$ cat src/rtl/pc_fetch_ctrl.sv
// PC/fetch sequencer: IDLE->REQ (hold req/addr until ack)->HOLD (inst to consumer)->next PC; misaligned NPC halts.
// Defining PC_JR_EN enables the register jump (npc_op=11 -> npc_rs) and with it the misalignment trap.
module pc_fetch_ctrl #(
  parameter logic [31:0] RESET_PC = 32'h0000_3000
) (
  input  logic        clk,
  input  logic        rst,
  input  logic        stall,
  output logic        imem_req,
  output logic [31:0] imem_addr,
  input  logic        imem_ack,
  input  logic [31:0] imem_rdata,
  output logic        inst_valid,
  output logic [31:0] inst,
  input  logic        inst_ready,
  input  logic        npc_valid,
  input  logic [1:0]  npc_op,
  input  logic [25:0] npc_imm,
  input  logic [31:0] npc_rs,
  output logic [31:0] pc_out,
  output logic [31:0] retire_cnt,
  output logic        misalign_err
);

  typedef enum logic [1:0] {S_IDLE, S_REQ, S_HOLD, S_HALT} state_t;

  state_t      r_state;
  state_t      w_state_nxt;
  logic [31:0] r_pc;
  logic [31:0] r_inst;
  logic [31:0] r_retire;
  logic        r_err;

  logic [31:0] w_pc4;
  logic [31:0] w_br_off;
  logic [31:0] w_npc;
  logic        w_misalign;
  logic        w_adv;

  assign w_pc4    = r_pc + 32'd4;
  assign w_br_off = {{14{npc_imm[15]}}, npc_imm[15:0], 2'b00};
  assign w_adv    = (r_state == S_HOLD) && inst_ready && npc_valid && !stall;

  always_comb begin
    w_npc = w_pc4;
    case (npc_op)
      2'b01:   w_npc = w_pc4 + w_br_off;
      2'b10:   w_npc = {w_pc4[31:28], npc_imm, 2'b00};
`ifdef PC_JR_EN
      2'b11:   w_npc = npc_rs;
`endif
      default: w_npc = w_pc4;
    endcase
  end

`ifdef PC_JR_EN
  assign w_misalign = (w_npc[1:0] != 2'b00);
`else
  // Every non-JR target is word-aligned by construction, so the trap cannot fire.
  logic w_unused_rs;
  assign w_unused_rs = ^npc_rs;
  assign w_misalign  = 1'b0;
`endif

  always_comb begin
    w_state_nxt = r_state;
    case (r_state)
      S_IDLE: if (!stall) w_state_nxt = S_REQ;
      S_REQ:  if (imem_ack) w_state_nxt = S_HOLD;
      S_HOLD: if (w_adv) w_state_nxt = w_misalign ? S_HALT : S_REQ;
      S_HALT: w_state_nxt = S_HALT;
      default: w_state_nxt = S_IDLE;
    endcase
  end

  always_ff @(posedge clk or posedge rst) begin
    if (rst) begin
      r_state  <= S_IDLE;
      r_pc     <= RESET_PC;
      r_inst   <= 32'd0;
      r_retire <= 32'd0;
      r_err    <= 1'b0;
    end else begin
      r_state <= w_state_nxt;
      if ((r_state == S_REQ) && imem_ack) r_inst <= imem_rdata;
      if (w_adv && !w_misalign) begin
        r_pc     <= w_npc;
        r_retire <= r_retire + 32'd1;
      end
      if (w_adv && w_misalign) r_err <= 1'b1;
    end
  end

  assign imem_req     = (r_state == S_REQ);
  assign inst_valid   = (r_state == S_HOLD);
  assign imem_addr    = r_pc;
  assign pc_out       = r_pc;
  assign inst         = r_inst;
  assign retire_cnt   = r_retire;
  assign misalign_err = r_err;

endmodule
$ cat config.mk
export PLATFORM = asap7
export DESIGN_NAME = pc_fetch_ctrl
export DESIGN_NICKNAME = d
export VERILOG_FILES = /design/src/rtl/pc_fetch_ctrl.sv
export SDC_FILE = /design/constraint.sdc
export NUM_CORES = 1
export LEC_CHECK = 0
export BUFFER_PORTS_ARGS = -buffer_cell BUFx2_ASAP7_75t_R
export CAP_MARGIN = 15
export CELL_PAD_IN_SITES_DETAIL_PLACEMENT = 1
export CELL_PAD_IN_SITES_GLOBAL_PLACEMENT = 2
export CORE_MARGIN = 1
export CORE_UTILIZATION = 38
export CORNER = TC
export DETAILED_ROUTE_END_ITERATION = 8
export PLACE_DENSITY_LB_ADDON = 0.3
export SLEW_MARGIN = 20
export SYNTH_ARGS = -nofsm -noshare
export SYNTH_HDL_FRONTEND = slang
export SYNTH_SLANG_ARGS = --single-unit
$ cat constraint.sdc
# times in ps, capacitances in fF
create_clock -name clk -period 1320 [get_ports clk]
set_input_delay 0 -clock clk [delete_from_list [all_inputs] [get_ports clk]]
set_output_delay 0 -clock clk [all_outputs]
set_load 1 [all_outputs]
==> results summary, run 1 <==
The maximum achievable frequency came out at roughly 1.5 GHz. The clock-pin slew of the registers on the worst-case setup and hold paths came out at 31 ps. Compared with the post-synthesis result, the final layout area differs by 24.7%. The most prevalent standard cell on the critical path is OR3x1_ASAP7_75t_R. The number of max-slew violations in the final report came to 0. Synthesis instantiated slightly above 40 different standard cells from the library. The violation count after the first detailed-routing iteration is around 290. The leakage component of the power is ~0.11 uW. The proportion of power drawn by combinational gates came out at 0.652.

The remaining antenna violation count is 0. The number of remaining DRC errors is 0. The number of placed instances, taps included, is 1,313. The sequential element share of the synthesized area is 0.296. The transition time of the tightest slew-check pin came out at roughly 240 ps. The internal portion of the total power is 359 uW.

The number of setup violations in the final report came out at 0. The minimum clock period is between 600 and 700 ps. The number of buffer cells added on primary ports is ~190. The synthesized netlist cell count is 972. Dividing the detail-routed via count by the number of cells gives 6.99. The number of buffers added by the clock tree synthesis step is 9.

The number of cells in the finished layout apart from fillers came out at around 1,500. Entering global routing, the biggest net connects 49 pins. The run finished with clean final reports. After synthesis the netlist holds a flip-flop and latch count of between 90 and 100. The worst-case clock skew came out at 6.69 ps. The routed wirelength normalized by instance count is about 2.3 um.

The critical path class is reg2reg. By area the synthesized netlist is led by DFFASRHQNx1_ASAP7_75t_R, XNOR2x2_ASAP7_75t_R, OA21x2_ASAP7_75t_R. The classification of the worst-slack hold path is in2reg.

The data arrival time of the critical path is 732 ps. The number of max-cap violations came out at 0. The total global-route track usage came out at 0.102. The width of the chip came out at approximately 20 um. The floorplan has 66 rows. The maximum buffer depth of the clock tree is 2.

The power spent charging and discharging nets came out at 261 uW. In the detailed route, the total length drawn on M3 is 1700 um. The detailed router put a total of 1390 um of wire on M2.

The maximum level of the CTS H-tree is 3. The number of endpoints with negative hold slack in the final report came to 0. The number of warnings printed during yosys synthesis is 1.

The final global-route overflow total is 0. The number of inserted filler cells in the final layout came out at 2,298. The most used flip-flop cell after synthesis is DFFASRHQNx1_ASAP7_75t_R. The area used by multi-input combinational logic is 74.7 um2. The core area came out at 319 um2. The starting density of the core came out at 0.384. Setup repair after global routing left no endpoint under its margin.

The share of the clock period used by the worst path after layout came out at 0.505. The synthesized area per cell is 0.126 um2. DFFASRHQNx1_ASAP7_75t_R takes more of the synthesized area than any other cell. The clock network fraction of design power came out at 0.089. The total inserted antenna cells is 0. The post-synthesis instance area came out at 123 um2. The maximum cell stage delay along the critical path is 118 ps. The final sum of negative setup slack came out at 0 ps. After the last flow step, the layout net total stands at 1,459.

Of all flip-flops after synthesis, the portion carrying an async set or reset was 1.00. The share of cells above drive strength 1 came out at 0.477. The clock insertion delay at the later pin of the skew report is 71 ps. The final core area utilization came out at 0.479. In this run the worst path has a maximum fanout of 19.

The switching share of power is 0.420. The routed layout has 10,455 vias. The wire length of the first global-routing pass came out at approximately 5300 um. For this design the ratio of total power to cell area is 4050 mW/mm2. The placer congestion estimate came out at 0.547. The worst-case headroom to the max-slew limit is 0.247. The portion of total power attributed to sequential cells came out at 0.259. The length of routed M4 wiring is 202 um. The worst voltage drop across the vdd grid is around 1.0 mV. The tree is rooted in a BUFx4_ASAP7_75t_R. The half-perimeter wire length of the detailed placement result came out at 2350 um. The number of top-level design ports is 229.

STA classifies the critical path endpoint as a flip-flop. The via count of the first global-routing pass came out at 9,995. The number of iterations in the first detailed-routing pass came out at 4. Of the post-synthesis cell area, the dominant cell type holds 0.296.

The clock sink count is 96. The total wire length came out at around 3400 um. The library cell contributing the largest single delay on the critical path is OR5x1_ASAP7_75t_R.

TritonCTS built the clock tree. Traced cell by cell, the critical path runs through OR5x1 -> OR3x1 -> OR4x1 -> OR3x1 -> XNOR2x2 -> XNOR2x2 -> OR3x1 -> OA31x2 -> AO21x1 -> OR5x1 -> AND5x1. The area occupied by registers is 36.4 um2. The endpoint required time on the critical path came out at 1386 ps. The worst setup path is launched from a flip-flop. The library cell used most frequently in the layout, excluding fill and tap cells, is BUFx2_ASAP7_75t_R. In the layout the commonest cells are BUFx2_ASAP7_75t_R, INVx1_ASAP7_75t_R, DFFASRHQNx1_ASAP7_75t_R, TIEHIx1_ASAP7_75t_R, XNOR2x2_ASAP7_75t_R. The die area is 399 um2. The vertical die dimension is 20.0 um.
==> critical path: cells and delay by family, from the launching register on <==
kind             cells  cell delay (ps)
XOR/XNOR             2               90
flip-flops           1               92
AO/OA/AOI/OAI        2               55
AND/OR/NAND/NOR      7              413
==> sequential cells by signal, indices dropped and copies added, names as in the netlist <==
register / cells
r_state: 2
retire_cnt: 32
imem_addr: 30
inst: 32
==> per-layer routing <==
metal	share of wire	vias up	GRT usage
M7	0	-	0
M6	0	0	0
M5	0.031	0	0.0251
M4	0.059	105	0.0191
M3	0.50	493	0.214
M2	0.41	5883	0.235
M1	-	3974	-
==> synth_stat cells (21+ instances only) <==
| cell type | instances |
|---|---|
| XNOR2x2_ASAP7_75t_R | 80 |
| OAI21x1_ASAP7_75t_R | 24 |
| AND3x1_ASAP7_75t_R | 28 |
| AO21x1_ASAP7_75t_R | 59 |
| OR3x1_ASAP7_75t_R | 55 |
| NOR2x1_ASAP7_75t_R | 33 |
| BUFx2_ASAP7_75t_R | 84 |
| INVx1_ASAP7_75t_R | 126 |
| DFFASRHQNx1_ASAP7_75t_R | 96 |
| OA21x2_ASAP7_75t_R | 77 |
| OR2x2_ASAP7_75t_R | 21 |
| NAND2x1_ASAP7_75t_R | 64 |
| AOI21x1_ASAP7_75t_R | 22 |
| OR4x1_ASAP7_75t_R | 27 |
| AND2x2_ASAP7_75t_R | 43 |
==> what timing repair did <==
item                      in CTS  in global routing
setup buffers                  0                  0
hold endpoints to repair      97                  0
hold buffers                 167                  0
gates resized for setup        0                  0
==> metrics by stage <==
stage | total power [uW] | hold WS, ps | setup slack (ps) | cell area (um2)
after floorplan | 484 | 10.7 | 715 | 127
after detailed placement | 555 | 27.4 | 660 | 139
after global routing | 647 | 0.293 | 635 | 153
final | 620 | 4.48 | 654 | 153
after global placement | 552 | 27.2 | 665 | 139
after CTS | 619 | 0.427 | 657 | 153
==> logic make-up (layout without fill, tap and decap cells) <==
kind of cell	Yosys count	count (layout)	synth area share
AND/OR/NAND/NOR	307	307	0.233
AO/OA/AOI/OAI	259	259	0.248
buffers and inverters	210	503	0.0948
flip-flops	96	96	0.296
XOR/XNOR	87	87	0.114
adder cells (fa/ha/maj)	11	11	0.0129
other	2	101	0.000713
==> final timing paths <==
check,from,endpoint,slack [ps],cells after the start
setup reg to reg,imem_addr[2]$_DFFE_PP0P_,imem_addr[31]$_DFFE_PP0P_,654,11
max in group asynchronous,rst,imem_addr[12]$_DFFE_PP1P_,1223,5
setup / recovery,imem_addr[2]$_DFFE_PP0P_,imem_addr[31]$_DFFE_PP0P_,654,11
hold / removal,npc_imm[0],imem_addr[2]$_DFFE_PP0P_,4,5
hold reg to reg,imem_addr[6]$_DFFE_PP0P_,imem_addr[6]$_DFFE_PP0P_,70,1
min in group asynchronous,rst,inst[18]$_DFFE_PP0P_,15,5
==> cell type report <==
type | instances | area share
Clock buffer | 12 | 0.00962
Clock inverter | 4 | 0.00276
Inverter | 126 | 0.0362
Multi-Input combinational cell | 664 | 0.488
Sequential cell | 96 | 0.238
Tap cell | 132 | 0.0251
Tie cell | 101 | 0.0289
Timing Repair Buffer | 361 | 0.172
==> power groups by stage <==
| stage | Sequential, uW | Clock, uW | Combinational [uW] |
|---|---|---|---|
| 5_1_grt | 164 | 58.7 | 424 |
| 2_1_floorplan | 153 | 0 | 332 |
| 3_5_place_dp | 165 | 0 | 391 |
| 3_3_place_gp | 164 | 0 | 388 |
| 4_1_cts | 160 | 56.4 | 403 |
| 6_report | 161 | 55.1 | 404 |
Note: power is estimated with default switching activity, not from simulation.
==> run 2, diff against run 1 <==
Settings changed: ABC_AREA from default to 1, CORE_UTILIZATION 38 to 35.
Clock period 1320 ps to 640 ps, I/O delays scaled along.
==> run 2 against run 1 <==
Compared with the run above: first-iteration DRC count down 26%; critical path depth grew 5; setup slack got worse by 550 ps; core utilization is 3.5 points lower; non-clock buffer count shrank 2; sequential cell count unchanged; via count rose by 0.91%; routed wire length grew 3.8%; cell count rose by 7.4%; power increased by 110%; largest power group unchanged.
==> results summary, run 2 <==
The run finished with clean final reports. The first global-routing pass estimated 5310 um of wire. The routed design has 3540 um of wire. The path class of the tightest hold or removal check is in2reg. The final global-route overflow total came out at 0. The worst hold path terminates at imem_addr[28]$_DFFE_PP0P_. The number of warnings printed during yosys synthesis is 1. The area used by multi-input combinational logic came out at 77.0 um2. After clock tree synthesis, the clock-pin slew on the worst setup and hold paths is approximately 32 ps.

For flop-to-flop paths, the worst setup slack is 106 ps. The final core area utilization came out at 0.444. The commonest non-fill, non-tap cell in the layout is BUFx2_ASAP7_75t_R.

The core area is 358 um2. Static timing analysis puts the maximum clock frequency at 1.87 GHz. The largest net degree at the start of global routing came out at 55. The number of endpoints with negative hold slack in the final report came out at 0. The top cell types in the final layout, fill and taps aside, are BUFx2_ASAP7_75t_R, INVx1_ASAP7_75t_R, NOR2x1_ASAP7_75t_R.

The width of the chip came out at 21.0 um. The power spent charging and discharging nets came out at ~640 uW. The cell-internal power came out at ~650 uW.

The portion of total power attributed to sequential cells is 0.229. The share of total power dissipated in the clock network is 0.083. The share of the clock period used by the worst path after layout is 0.835. Of the total power, combinational logic draws 0.688. The sequential element share of the synthesized area came out at 0.287. The sequential cells in the finished layout cover a total of 36.4 um2. The via count of the routed design came out at 10,550. Clock latency on the worst-skew pair, taken at its later pin, is around 70 ps.

The leakage component of the power is 0.115 uW. After synthesis the netlist holds a flip-flop and latch count of 96. The number of top-level design ports is 229.

The final layout contains 1,562 nets. The startpoint identified for the worst register-to-register timing path is imem_addr[3]$_DFFE_PP0P_. The number of buffers added by the clock tree synthesis step came out at 9.

The fraction of registers with async set or reset after synthesis came out at 1.00. The number of instances in the placed design came out at between 1,000 and 1,500. The root buffer cell is BUFx4_ASAP7_75t_R.

In this run the tightest slew margin relative to its limit is 0.424. The initial utilization of the core area, before any placement, comes to 0.354. The number of iterations in the first detailed-routing pass came out at 4. The cell type with the highest aggregate area in the netlist is DFFASRHQNx1_ASAP7_75t_R.

The row count came out at 70. The worst-case IR drop observed on VDD is 1.75 mV. The half-perimeter wire length of the detailed placement result is 2650 um. The area growth from synthesis to final layout came out at 25.5%. The clock sink count is 96. Power spread over the standard cell area amounts to 8130 mW/mm2. The remaining antenna violation count is 0.

For this run, design rule violations remaining after detail routing come to 0. After synthesis, the cell types taking the most area are DFFASRHQNx1_ASAP7_75t_R, NOR2x1_ASAP7_75t_R, XOR2x2_ASAP7_75t_R. The number of buffer cells added on primary ports is 191.

At the end of routability-driven placement, the weighted congestion stood at 0.553. The synthesized netlist cell count is 1,054. Averaged over all synthesized cells, the footprint is 0.120 um2.

Counting I/O delays and the setup requirement, the final critical path takes ~530 ps. The switching share of power is 0.496. The launch instance of the worst min-delay path is npc_valid. The share of cells above drive strength 1 is 0.361. In this run, distinct cell masters in the synthesized netlist total 38. The number of stages on the worst hold path came out at 4. Ranked by instance count, the synthesized netlist is headed by INVx1_ASAP7_75t_R, NOR2x1_ASAP7_75t_R, NAND2x1_ASAP7_75t_R. The worst register-to-register path ends at imem_addr[26]$_DFFE_PP0P_.

The endpoint required time on the critical path is approximately 700 ps. TritonCTS built the clock tree. The maximum buffer depth of the clock tree came out at 2. The quantity of gates resized following cts came out at 0. 0 antenna diodes ended up in the layout. The leading cell type by number of instances after synthesis is INVx1_ASAP7_75t_R. For this block, the initial DRC count from the detailed router was between 200 and 250. The routed wirelength normalized by instance count came out at roughly 2.2 um.

The worst-case clock skew is around 6.0 ps. The number of cells in the finished layout apart from fillers is 1,607. The launching element type of the critical path is a flip-flop.

The transition time of the tightest slew-check pin came out at 184 ps. The largest fanout on the critical path is 6. The die area came out at 442 um2. The total global-route track usage came out at 0.0958. The most used flip-flop cell after synthesis is DFFASRHQNx1_ASAP7_75t_R. The data arrival time of the critical path came out at approximately 590 ps.

Setup violations remaining at the end of the flow were counted as 0. The number of max-slew violations in the final report is 0. The number of max-cap violations is 0. From bottom edge to top edge, the die measures 21.0 um.

The final sum of negative setup slack is 0 ps. Setup repair after global routing left no endpoint under its margin. The via count of the first global-routing pass was 9,917.

The path depth of the worst reg2reg path is 16. The H-tree was split into 3 levels. By startpoint and endpoint, the worst setup path is classified as reg2reg. Summing every instance area after synthesis gives 127 um2.

STA classifies the critical path endpoint as a flip-flop. The area share of the leading cell type in the synthesized netlist came out at 0.287. The number of vias per cell is 6.57. The number of inserted filler cells in the final layout came out at 2,544. Hold is met by 2.45 ps.
[run 2: cell count changes in the layout (fill, tap and decap cells not counted), sizes merged, moves of 40 or more]
cell,delta
OA21,-59
NOR2,+95
AOI21,+40
OR3,-42
XOR2,+58
NAND2,+41
INV,+71
XNOR2,-77
[run 2: cell type report]
type | instances | area share
multi-input combinational | 697 | 0.484
sequential | 96 | 0.229
timing repair buffer | 359 | 0.168
inverter | 198 | 0.0552
tie | 101 | 0.0278
tap | 140 | 0.0257
clock buffer | 13 | 0.00907
clock inverter | 3 | 0.00183
[run 2: stage by stage]
step	cell area (um2)	setup WS [ps]	power, uW
after floorplan	131	167	1000
after global placement	145	121	1160
after detailed placement	145	113	1160
after CTS	158	103	1290
after global routing	159	85.3	1350
final	159	106	1290
[run 2: routing by layer]
| metal | up-vias | wire length [um] | global-route usage |
|---|---|---|---|
| M7 | - | 0 | 0 |
| M2 | 5898 | 1470 | 0.231 |
| M5 | 0 | 107 | 0.0232 |
| M6 | 0 | 0 | 0 |
| M1 | 4041 | - | - |
| M4 | 114 | 247 | 0.0168 |
| M3 | 497 | 1710 | 0.194 |
[run 2: kinds of logic (layout without fill, tap and decap cells)]
family / Yosys count / count (layout) / synth area share
and+or+nand+nor: 376 / 376 / 0.292
buffers and inverters: 259 / 573 / 0.105
AOI/OAI and AO/OA: 247 / 247 / 0.222
DFF: 96 / 96 / 0.287
xor gates and xnor gates: 68 / 68 / 0.0864
adders and majority gates: 6 / 6 / 0.00736
other: 2 / 101 / 0.000690
[run 2: power by group through the flow]
stage          registers [uW]  logic, uW  clock network (uW)
3_3_place_gp              300        855                   0
6_report                  296        890                 108
2_1_floorplan             293        710                   0
4_1_cts                   296        886                 109
5_1_grt                   300        939                 114
3_5_place_dp              301        860                   0
[run 2: how the worst max path moves through the flow]
stage,cells past startpoint,endpoint,slack [ps],from
2_1_floorplan,15,imem_addr[21]$_DFFE_PP0P_,167,imem_addr[3]$_DFFE_PP0P_
3_3_place_gp,16,imem_addr[22]$_DFFE_PP0P_,121,imem_addr[3]$_DFFE_PP0P_
3_5_place_dp,16,imem_addr[22]$_DFFE_PP0P_,113,imem_addr[3]$_DFFE_PP0P_
4_1_cts,16,imem_addr[26]$_DFFE_PP0P_,103,imem_addr[3]$_DFFE_PP0P_
5_1_grt,16,imem_addr[30]$_DFFE_PP0P_,85,imem_addr[3]$_DFFE_PP0P_
6_report,16,imem_addr[26]$_DFFE_PP0P_,106,imem_addr[3]$_DFFE_PP0P_
[run 2: critical path, cell delays in order, from the launching register on]
cell and delay (ps):
DFFASRHQNx1_ASAP7_75t_R 85, NOR2x2_ASAP7_75t_R 35, NAND2x2_ASAP7_75t_R 37, NOR2x2_ASAP7_75t_R 37, NAND2x2_ASAP7_75t_R 35, NOR2x1_ASAP7_75t_R 23
XOR2x2_ASAP7_75t_R 40, XOR2x2_ASAP7_75t_R 36, NOR2x1_ASAP7_75t_R 24, AND2x2_ASAP7_75t_R 32, NAND2x2_ASAP7_75t_R 12, NAND2x1_ASAP7_75t_R 24
AOI21x1_ASAP7_75t_R 21, AOI21x1_ASAP7_75t_R 18, OAI21x1_ASAP7_75t_R 15, AOI21x1_ASAP7_75t_R 15, BUFx2_ASAP7_75t_R 20
[run 2: what timing repair did]
item                      4_1_cts  5_1_grt
setup buffers                   0        0
hold buffers                  155        1
hold endpoints to repair      113        5
